`src/rtl/hazard_pkg.sv`:
```
// Shared types and constants for the pipeline hazard/redirect controller.
package hazard_pkg;

  typedef enum logic [1:0] {
    S_RUN = 2'd0,
    S_RET = 2'd1,
    S_INT = 2'd2
  } state_e;

  localparam logic [1:0] FWD_RF = 2'b00;
  localparam logic [1:0] FWD_M  = 2'b01;
  localparam logic [1:0] FWD_W  = 2'b10;

  function automatic int unsigned max2(input int unsigned a, input int unsigned b);
    return (a > b) ? a : b;
  endfunction

endpackage

```
`src/rtl/hazard_ctrl_if.sv`:
```
// Pipeline-field inputs and stall/flush/forward controls of hazard_ctrl.
interface hazard_ctrl_if #(parameter int REG_AW = 2);

  logic [REG_AW-1:0] ra_D, rb_D, ra_E, rb_E, rd_E, rd_M, rd_W;
  logic              use_ra_D, use_rb_D;
  logic              wr_en_regf_E, wr_en_regf_M, wr_en_regf_W;
  logic              rd_en_E, branch_taken_E, is_ret_E, intr_req;
  logic              stall_F, stall_D, flush_D, flush_E;
  logic [1:0]        fwd_a_sel, fwd_b_sel;
  logic              intr_ack, pc_src_intr, busy;

  modport master (
    output ra_D, rb_D, ra_E, rb_E, rd_E, rd_M, rd_W, use_ra_D, use_rb_D,
           wr_en_regf_E, wr_en_regf_M, wr_en_regf_W, rd_en_E, branch_taken_E,
           is_ret_E, intr_req,
    input  stall_F, stall_D, flush_D, flush_E, fwd_a_sel, fwd_b_sel,
           intr_ack, pc_src_intr, busy
  );

  modport slave (
    input  ra_D, rb_D, ra_E, rb_E, rd_E, rd_M, rd_W, use_ra_D, use_rb_D,
           wr_en_regf_E, wr_en_regf_M, wr_en_regf_W, rd_en_E, branch_taken_E,
           is_ret_E, intr_req,
    output stall_F, stall_D, flush_D, flush_E, fwd_a_sel, fwd_b_sel,
           intr_ack, pc_src_intr, busy
  );

endinterface

```
`src/rtl/hazard_ctrl_fwd_unit.sv`:
```
// EX-operand forwarding comparator; with EN=0 both selects stay on the register file.
module fwd_unit
  import hazard_pkg::*;
#(
  parameter int REG_AW = 2,
  parameter bit EN     = 1'b1
) (
  input  logic [REG_AW-1:0] ra_e_i,
  input  logic [REG_AW-1:0] rb_e_i,
  input  logic [REG_AW-1:0] rd_m_i,
  input  logic [REG_AW-1:0] rd_w_i,
  input  logic              wr_m_i,
  input  logic              wr_w_i,
  output logic [1:0]        fwd_a_o,
  output logic [1:0]        fwd_b_o
);

  // The younger producer in M holds the newer value, so it wins over W.
  function automatic logic [1:0] pick(input logic [REG_AW-1:0] src);
    if (wr_m_i && (rd_m_i == src)) return FWD_M;
    if (wr_w_i && (rd_w_i == src)) return FWD_W;
    return FWD_RF;
  endfunction

  assign fwd_a_o = EN ? pick(ra_e_i) : FWD_RF;
  assign fwd_b_o = EN ? pick(rb_e_i) : FWD_RF;

endmodule

```
`src/rtl/hazard_ctrl.sv`:
```
// Hazard/redirect controller: load-use and RAW stalls, RET and interrupt bubble sequencing.
// Define HAZARD_FWD_EN to enable EX-operand forwarding (otherwise RAW hazards stall).
module hazard_ctrl
  import hazard_pkg::*;
#(
  parameter int unsigned REG_AW      = 2,
  parameter int unsigned RET_BUBBLES = 2,
  parameter int unsigned INTR_CYCLES = 3
) (
  input logic         clk,
  input logic         reset,
  hazard_ctrl_if.slave hz
);

  localparam int unsigned CNT_W = $clog2(max2(RET_BUBBLES, INTR_CYCLES) + 1);

  if (RET_BUBBLES == 0 || INTR_CYCLES == 0) begin : g_bad_params
    $error("hazard_ctrl: RET_BUBBLES and INTR_CYCLES must be non-zero");
  end

`ifdef HAZARD_FWD_EN
  localparam bit FWD_EN = 1'b1;
`else
  localparam bit FWD_EN = 1'b0;
`endif

  state_e           state_q, state_d;
  logic [CNT_W-1:0] cnt_q, cnt_d;
  logic             pending_q, pending_d;
  logic             init_q;
  logic             live;
  logic             dep_e, dep_m, load_use, data_stall;
  logic             stall_f, stall_d, flush_d, flush_e, ack, pc_intr;
  logic [1:0]       fwd_a, fwd_b;

  fwd_unit #(.REG_AW(REG_AW), .EN(FWD_EN)) u_fwd (
    .ra_e_i (hz.ra_E),
    .rb_e_i (hz.rb_E),
    .rd_m_i (hz.rd_M),
    .rd_w_i (hz.rd_W),
    .wr_m_i (hz.wr_en_regf_M),
    .wr_w_i (hz.wr_en_regf_W),
    .fwd_a_o(fwd_a),
    .fwd_b_o(fwd_b)
  );

  // W needs no check: the register file writes through to decode reads.
  assign dep_e = (hz.use_ra_D && hz.ra_D == hz.rd_E) || (hz.use_rb_D && hz.rb_D == hz.rd_E);
  assign dep_m = (hz.use_ra_D && hz.ra_D == hz.rd_M) || (hz.use_rb_D && hz.rb_D == hz.rd_M);
  assign load_use   = hz.rd_en_E && hz.wr_en_regf_E && dep_e;
  assign data_stall = FWD_EN ? load_use
                             : ((hz.wr_en_regf_E && dep_e) || (hz.wr_en_regf_M && dep_m));

  // init_q keeps the block quiet for the first cycle after reset release.
  assign live = !reset && !init_q;

  // NOTE: state registers use non-blocking assignments so every flop samples pre-edge values.
  always_ff @(posedge clk or posedge reset) begin
    if (reset) begin
      state_q   <= S_RUN;
      cnt_q     <= '0;
      pending_q <= 1'b0;
      init_q    <= 1'b1;
    end else begin
      state_q   <= state_d;
      cnt_q     <= cnt_d;
      pending_q <= pending_d;
      init_q    <= 1'b0;
    end
  end

  // NOTE: every signal gets a default before the case so no path leaves it unassigned (no latch).
  always_comb begin
    state_d   = state_q;
    cnt_d     = cnt_q;
    pending_d = pending_q | hz.intr_req;
    stall_f   = 1'b0;
    stall_d   = 1'b0;
    flush_d   = 1'b0;
    flush_e   = 1'b0;
    ack       = 1'b0;
    pc_intr   = 1'b0;
    if (init_q) begin
      pending_d = pending_q;
    end else begin
      unique case (state_q)
        S_RUN: begin
          if (hz.is_ret_E) begin
            flush_d = 1'b1;
            flush_e = 1'b1;
            cnt_d   = CNT_W'(RET_BUBBLES);
            state_d = S_RET;
          end else if (hz.branch_taken_E) begin
            flush_d = 1'b1;
            flush_e = 1'b1;
          end else if (data_stall) begin
            stall_f = 1'b1;
            stall_d = 1'b1;
            flush_e = 1'b1;
          end else if (pending_q) begin
            ack       = 1'b1;
            cnt_d     = CNT_W'(INTR_CYCLES);
            pending_d = 1'b0;
            state_d   = S_INT;
          end
        end
        S_RET, S_INT: begin
          stall_f = 1'b1;
          flush_d = 1'b1;
          flush_e = 1'b1;
          pc_intr = (state_q == S_INT);
          cnt_d   = cnt_q - CNT_W'(1);
          if (cnt_q == CNT_W'(1)) state_d = S_RUN;
        end
        default: state_d = S_RUN;
      endcase
    end
  end

  assign hz.stall_F     = live && stall_f;
  assign hz.stall_D     = live && stall_d;
  assign hz.flush_D     = live && flush_d;
  assign hz.flush_E     = live && flush_e;
  assign hz.intr_ack    = live && ack;
  assign hz.pc_src_intr = live && pc_intr;
  assign hz.busy        = live && (state_q != S_RUN);
  assign hz.fwd_a_sel   = live ? fwd_a : FWD_RF;
  assign hz.fwd_b_sel   = live ? fwd_b : FWD_RF;

endmodule
```
`src/flat_wrapper.sv`:
```
// flat-port wrapper written by rule: the top's interface ports become plain ports
module hazard_ctrl_flat import hazard_pkg::*;
#(
  parameter int unsigned REG_AW      = 2,
  parameter int unsigned RET_BUBBLES = 2,
  parameter int unsigned INTR_CYCLES = 3
)
  (clk, reset, hz_ra_D, hz_rb_D, hz_ra_E, hz_rb_E, hz_rd_E, hz_rd_M, hz_rd_W, hz_use_ra_D, hz_use_rb_D, hz_wr_en_regf_E, hz_wr_en_regf_M, hz_wr_en_regf_W, hz_rd_en_E, hz_branch_taken_E, hz_is_ret_E, hz_intr_req, hz_stall_F, hz_stall_D, hz_flush_D, hz_flush_E, hz_fwd_a_sel, hz_fwd_b_sel, hz_intr_ack, hz_pc_src_intr, hz_busy);
  hazard_ctrl_if #(.REG_AW(REG_AW)) hz_i ();
  input logic clk;
  input logic reset;
  input wire logic [$bits(hz_i.ra_D)-1:0] hz_ra_D;
  input wire logic [$bits(hz_i.rb_D)-1:0] hz_rb_D;
  input wire logic [$bits(hz_i.ra_E)-1:0] hz_ra_E;
  input wire logic [$bits(hz_i.rb_E)-1:0] hz_rb_E;
  input wire logic [$bits(hz_i.rd_E)-1:0] hz_rd_E;
  input wire logic [$bits(hz_i.rd_M)-1:0] hz_rd_M;
  input wire logic [$bits(hz_i.rd_W)-1:0] hz_rd_W;
  input wire logic [$bits(hz_i.use_ra_D)-1:0] hz_use_ra_D;
  input wire logic [$bits(hz_i.use_rb_D)-1:0] hz_use_rb_D;
  input wire logic [$bits(hz_i.wr_en_regf_E)-1:0] hz_wr_en_regf_E;
  input wire logic [$bits(hz_i.wr_en_regf_M)-1:0] hz_wr_en_regf_M;
  input wire logic [$bits(hz_i.wr_en_regf_W)-1:0] hz_wr_en_regf_W;
  input wire logic [$bits(hz_i.rd_en_E)-1:0] hz_rd_en_E;
  input wire logic [$bits(hz_i.branch_taken_E)-1:0] hz_branch_taken_E;
  input wire logic [$bits(hz_i.is_ret_E)-1:0] hz_is_ret_E;
  input wire logic [$bits(hz_i.intr_req)-1:0] hz_intr_req;
  output wire logic [$bits(hz_i.stall_F)-1:0] hz_stall_F;
  output wire logic [$bits(hz_i.stall_D)-1:0] hz_stall_D;
  output wire logic [$bits(hz_i.flush_D)-1:0] hz_flush_D;
  output wire logic [$bits(hz_i.flush_E)-1:0] hz_flush_E;
  output wire logic [$bits(hz_i.fwd_a_sel)-1:0] hz_fwd_a_sel;
  output wire logic [$bits(hz_i.fwd_b_sel)-1:0] hz_fwd_b_sel;
  output wire logic [$bits(hz_i.intr_ack)-1:0] hz_intr_ack;
  output wire logic [$bits(hz_i.pc_src_intr)-1:0] hz_pc_src_intr;
  output wire logic [$bits(hz_i.busy)-1:0] hz_busy;
  assign hz_i.ra_D = hz_ra_D;
  assign hz_i.rb_D = hz_rb_D;
  assign hz_i.ra_E = hz_ra_E;
  assign hz_i.rb_E = hz_rb_E;
  assign hz_i.rd_E = hz_rd_E;
  assign hz_i.rd_M = hz_rd_M;
  assign hz_i.rd_W = hz_rd_W;
  assign hz_i.use_ra_D = hz_use_ra_D;
  assign hz_i.use_rb_D = hz_use_rb_D;
  assign hz_i.wr_en_regf_E = hz_wr_en_regf_E;
  assign hz_i.wr_en_regf_M = hz_wr_en_regf_M;
  assign hz_i.wr_en_regf_W = hz_wr_en_regf_W;
  assign hz_i.rd_en_E = hz_rd_en_E;
  assign hz_i.branch_taken_E = hz_branch_taken_E;
  assign hz_i.is_ret_E = hz_is_ret_E;
  assign hz_i.intr_req = hz_intr_req;
  assign hz_stall_F = hz_i.stall_F;
  assign hz_stall_D = hz_i.stall_D;
  assign hz_flush_D = hz_i.flush_D;
  assign hz_flush_E = hz_i.flush_E;
  assign hz_fwd_a_sel = hz_i.fwd_a_sel;
  assign hz_fwd_b_sel = hz_i.fwd_b_sel;
  assign hz_intr_ack = hz_i.intr_ack;
  assign hz_pc_src_intr = hz_i.pc_src_intr;
  assign hz_busy = hz_i.busy;
  hazard_ctrl #(.REG_AW(REG_AW), .RET_BUBBLES(RET_BUBBLES), .INTR_CYCLES(INTR_CYCLES)) u_core (.clk(clk), .reset(reset), .hz(hz_i));
endmodule
```
`config.mk`:
```
export PLATFORM = asap7
export DESIGN_NAME = hazard_ctrl_flat
export DESIGN_NICKNAME = d
export VERILOG_FILES = /design/src/rtl/hazard_pkg.sv /design/src/rtl/hazard_ctrl_if.sv /design/src/rtl/hazard_ctrl_fwd_unit.sv /design/src/rtl/hazard_ctrl.sv /design/src/flat_wrapper.sv
export SDC_FILE = /design/constraint.sdc
export NUM_CORES = 1
export LEC_CHECK = 0
export BUFFER_PORTS_ARGS = -buffer_cell BUFx4_ASAP7_75t_R
export CAP_MARGIN = 20
export CORE_ASPECT_RATIO = 1.4
export CORE_UTILIZATION = 43
export CORNER = TC
export CTS_CLUSTER_SIZE = 40
export DETAILED_ROUTE_END_ITERATION = 7
export MAX_ROUTING_LAYER = M5
export PLACE_DENSITY = 0.85
export SKIP_CTS_REPAIR_TIMING = 1
export SYNTH_ARGS = -nofsm -noshare
export SYNTH_HDL_FRONTEND = slang
export SYNTH_SLANG_ARGS = --single-unit
```
`constraint.sdc`:
```
# times in ps, capacitances in fF
create_clock -name clk -period 230 [get_ports clk]
set_clock_uncertainty 15 [all_clocks]
set_input_delay 11.5 -clock clk [delete_from_list [all_inputs] [get_ports clk]]
set_output_delay 11.5 -clock clk [all_outputs]
set_load 1 [all_outputs]
```
# [After elaboration in Yosys (flattened, before gate mapping)]
# Cells that the tools add are included.
[totals] elab_cells=82 inputBits=25 output_inout_bits=11 ff_bits=6
[classes] bitwise=2 addsub=1 n_mux=39 n_reduce_logical=25 eq_ne=11
[op_table] operator="two-way mux 1 bit" count=25
[op_table] operator="two-way mux 2 bit" count=9
[op_table] operator="logical AND 1 bit" count=14
[op_table] operator="AND reduction 5 bit" count=2
[op_table] operator="== test 2 bit" count=4
[op_table] operator="case mux 2 bit (2 select lines)" count=2
[op_table] operator="!= test 3 bit (second input constant)" count=2
[op_table] operator="case mux 1 bit (2 select lines)" count=3
[op_table] operator="== test 2 x 1 -> 1 bit (second input constant)" count=2
[op_table] operator="nonzero test 2 bit" count=2
[op_table] operator="logical OR 1 bit" count=3
[op_table] operator="!= test 3 x 2 -> 1 bit (second input constant)" count=1
[op_table] operator="== test 2 bit (second input constant)" count=1
[op_table] operator="logical NOT 1 bit" count=2
[op_table] operator="logical NOT 2 bit" count=1
[op_table] operator="!= test 2 x 1 -> 1 bit (second input constant)" count=1
[op_table] operator="OR reduction 2 bit" count=1
[op_table] operator="subtractor 2 x 1 -> 2 bit (second input constant)" count=1
[op_table] operator="inverter 1 bit" count=1
[op_table] operator="OR 1 bit" count=1

# [Depth between registers and ports, before layout]
[logic_depth] depth_word=11 mapped_depth=6 depth_no_buf=5

# [Hierarchy]
# A second synthesis with hierarchy kept.
[hier_totals] cells_unflattened=86 area_unflattened_um2=10.673
[by_module_without_submodules] mod="hazard_ctrl" area_per_inst_um2=10.337 instances=1 seq_area_each_um2=2.274 cells_each=81
[by_module_without_submodules] mod="fwd_unit" area_per_inst_um2=0.335 instances=1 seq_area_each_um2=0.000 cells_each=5

# [Worst setup path after synthesis]
# No wires, ideal clock.
[synth_path] path_type="flip-flop to flip-flop" from="reg u_core.state_q[1]" to="reg u_core.pending_q" t_arrival_ps=211.4 path_stages_with_launch=7 setup_ps=18.8 n_path_buf=1 slack_ps=-15.2 required_time_ps=196.2 synth_period_minus_slack_ps=245.2 path_cell_list="DFFASRHQNx1 BUFx6f XOR2x2 OAI21x1 NAND3x1 OR3x2 OA21x2"
[synth_via] elab_chain_cells=2
[synth_rtl] item="start: declaration" line_no="hazard_ctrl.sv:27" source="state_e state_q, state_d;"
[synth_rtl] item="start signal: assignment" line_no="hazard_ctrl.sv:65" source="state_q <= state_d;"
[synth_rtl] item="logical NOT 2 bit" line_no="hazard_ctrl.sv:86" source="unique case (state_q)"
[synth_rtl] item="two-way mux 1 bit" line_no="hazard_ctrl.sv:86"
[synth_rtl] item="end signal: assignment" line_no="hazard_ctrl.sv:67" source="pending_q <= pending_d;"
[synth_rtl] item="end: declaration" line_no="hazard_ctrl.sv:29" source="logic pending_q, pending_d;"
# Every way passes these cells.
# A chain may end at the register's enable or synchronous reset.

# [Worst setup path after layout]
[layout_path] from="reg u_core.state_q[0]" to="out hz_intr_ack"
[layout_via] elab_chain_cells=4
[layout_rtl] item="logical NOT 2 bit" line_no="hazard_ctrl.sv:86"
[layout_rtl] item="two-way mux 1 bit" line_no="hazard_ctrl.sv:86"
[layout_rtl] item="two-way mux 1 bit" line_no="hazard_ctrl.sv:83" source="if (init_q) begin"
[layout_rtl] item="logical AND 1 bit" line_no="hazard_ctrl.sv:124" source="assign hz.intr_ack = live && ack;"
[layout_rtl] item="end: declaration" line_no="flat_wrapper.sv:34" source="output wire logic [$bits(hz_i.intr_ack)-1:0] hz_intr_ack;"
# Every way passes these cells.

==> results.json <==
{
  "grtUsageTotal_pct": 8.487,
  "endpoint": "hz_intr_ack",
  "regToRegSetupSlack_ps": -33,
  "cp.required_ps": 204,
  "crit_fanout": 4,
  "num-fill-cells": 122,
  "final_common_cell": "BUFx4",
  "numPortBuffers": 23,
  "synth_flop_cell": "DFFASRHQNx1",
  "rows": 21,
  "drt_wl_total_um": 240,
  "fp.dieH_um": 7.874,
  "ctsHtreeMaxLevel": 1,
  "netlist.area_leader.share_pct": 21.46,
  "area_delta_synth_final_pct": 51.16,
  "syn_area_per_cell_um2": 0.1205,
  "grt_max_degree": 8,
  "dr_wl_m4_um": 23,
  "ys_ff_latch": 6,
  "wl_m2_um": 74,
  "synth_compound_area_share_pct": 19.26,
  "netlist_instances": 88,
  "total_power_mw": 0.3252,
  "reg2reg_from": "u_core.state_q[0]",
  "ios": 36,
  "hold_class": "in2async",
  "drc": 0,
  "postRouteAntennaNets": 0,
  "drt-initial-drc-count": 26,
  "power_density_nw_per_um2": 20300,
  "ys_seq_area_share_pct": 21.46,
  "critPathCaptureType": "output pin",
  "path_delay_family": "simple AND/OR/NAND/NOR gates",
  "clockBufferDepth": 2,
  "grt_pass1_wl_um": 384,
  "finalSetupViolations": 9,
  "placed_cells": 167,
  "synthAdderAreaFrac_pct": 0,
  "overflow": 0,
  "slowest_delay_ps": 76,
  "finalSetupTns_ps": -270.2,
  "r2r_end": "u_core.pending_q",
  "vias": 929,
  "criticalPathCategory": "reg2out",
  "syn_area_um2": 10.60,
  "cts_sinks": 6,
  "tightest_slew_ps": 60.71,
  "reg2regPathDepth": 6,
  "cts_tree": "built",
  "worstPathCellList": "NAND2x1 > OR3x1 > NAND3x1 > OR3x2 > NOR2x1 > BUFx4f",
  "gp_congestion": 0.5648,
  "cp_slowest_cell": "DFFASRHQNx1",
  "fin_ws_ps": -52.99,
  "hpwlAfterDp_um": 199.3,
  "first_pass_iters": 3,
  "ir_drop_mv": 6.866,
  "initial_core_util_pct": 44.96,
  "synth_area_leaders": "DFFASRHQNx1 21%, XOR2x2 15%, NAND2x1 8.3%",
  "ys_types": 25,
  "ys_async_sr_fraction_pct": 100.0,
  "whs_ps": 4.467,
  "period_minus_slack_ps": 283.0,
  "drv_slew": 0,
  "rsz0062_at_grt": "true",
  "fmax_mhz": 3534,
  "dieArea_um2": 48.79,
  "yosys.area_share.simple_pct": 34.25,
  "synth-xor-area-share_pct": 15.13,
  "cts_root_buf": "BUFx2",
  "crit_start": "u_core.state_q[0]",
  "startpoint_type": "flip-flop",
  "layout-drive-gt1-share_pct": 51.85,
  "core-area_um2": 23.58,
  "cts_buffers": 3,
  "status": "finished with violations",
  "synth_comb_area_leader": "simple AND/OR/NAND/NOR gates",
  "path_clk_slew_ps": 13,
  "synth_top_area_cell": "DFFASRHQNx1",
  "n_antenna_cell": 0,
  "die_w_um": 6.196,
  "path_depth": 6,
  "crit_arrival_ps": 256,
  "cellLeakagePower_nw": 13.26,
  "slew_headroom_pct": 81.03,
  "violations": "setup timing",
  "hold_viol": 0,
  "most-common-layout-cells": "18 x BUFx4, 17 x BUFx3, 10 x XOR2x2, 10 x NAND2x1, 9 x OR3x1",
  "clk_latency_ps": 36,
  "period_share_pct": 123.0,
  "crit_buf_inv": 1,
  "routedWlPerCell_um": 1.356,
  "cap_viol_max_count": 0,
  "final_nets": 162,
  "grt_pass1_vias": 907,
  "via_per_inst": 5.249,
  "yosys_warnings": 1,
  "post-place-ws_ps": -29.15,
  "layoutNonFillerInstCount": 177,
  "wl_m3_um": 129
}
stage by stage:
| step | util, % | area [um2] |
|---|---|---|
| 6_report | 67.97 | 16.02 |
| 5_1_grt | 67.97 | 16.02 |
| 4_1_cts | 64.63 | 15.24 |
| 3_5_place_dp | 63.70 | 15.02 |
| 3_3_place_gp | 63.70 | 15.02 |
| 2_1_floorplan | - | 10.99 |
cells in the mapped netlist, types with 2 or more instances:
cell type and n:
AND2x2 7, NAND2x1 10, BUFx6f 2, NOR2x1 3, BUFx2 5, AND3x1 5, OAI21x1 2, OR3x1 9
DFFASRHQNx1 6, AOI211x1 2, OA21x2 4, AOI21x1 2, INVx1 7, XOR2x2 10, AO21x1 4
per-layer routing:
layer,GRT usage [%],share of wire [%],up-vias
M7,-,0,-
M6,-,0,0
M5,3.517,5.4,0
M4,2.212,9.6,13
M3,14.27,54,52
M2,11.55,31,488
M1,-,-,376
tightest hold or removal path, stage by stage:
cell and delay (ps):
BUFx2 15, BUFx4 24, INVx1 10, BUFx3 24
area by class of cell:
class / instances / area [um2] / area share, %
multi-input combinational: 66 / 7.275 / 45.40
tie: 11 / 0.4811 / 3.003
sequential: 6 / 2.274 / 14.19
tap: 42 / 1.225 / 7.643
clock buffer: 3 / 0.2187 / 1.365
timing repair buffer: 42 / 4.243 / 26.48
inverter: 7 / 0.3062 / 1.911
where the power goes:
group / internal [mW] / switching (mW) / leakage, nW
combinational: 0.137 / 0.0952 / 12.0
sequential: 0.0487 / 0.0199 / 1.08
clock: 0.0132 / 0.0110 / 0.205
total: 0.199 / 0.126 / 13.3
worst min-delay path by stage:
stage | slack, ps | cells past startpoint | end
floorplan | -9 | 1 | u_core.cnt_q[0]
global placement | 28 | 3 | u_core.state_q[0]
detailed placement | 28 | 3 | u_core.state_q[0]
CTS | -12 | 3 | u_core.state_q[0]
global route | 4 | 4 | u_core.state_q[0]
finish | 4 | 4 | u_core.state_q[0]
cell families after synthesis:
kind of cell	Yosys count
AO/OA/AOI/OAI	17
other	2
XOR/XNOR	10
buffers and inverters	14
flip-flops	6
AND/OR/NAND/NOR	39
state kept, by name, summed over array words and instances, names as in the netlist:
name / flops
u_core.pending_q: 1
u_core.cnt_q: 2
u_core.init_q: 1
u_core.state_q: 2
(Power assumes the default switching activity.)
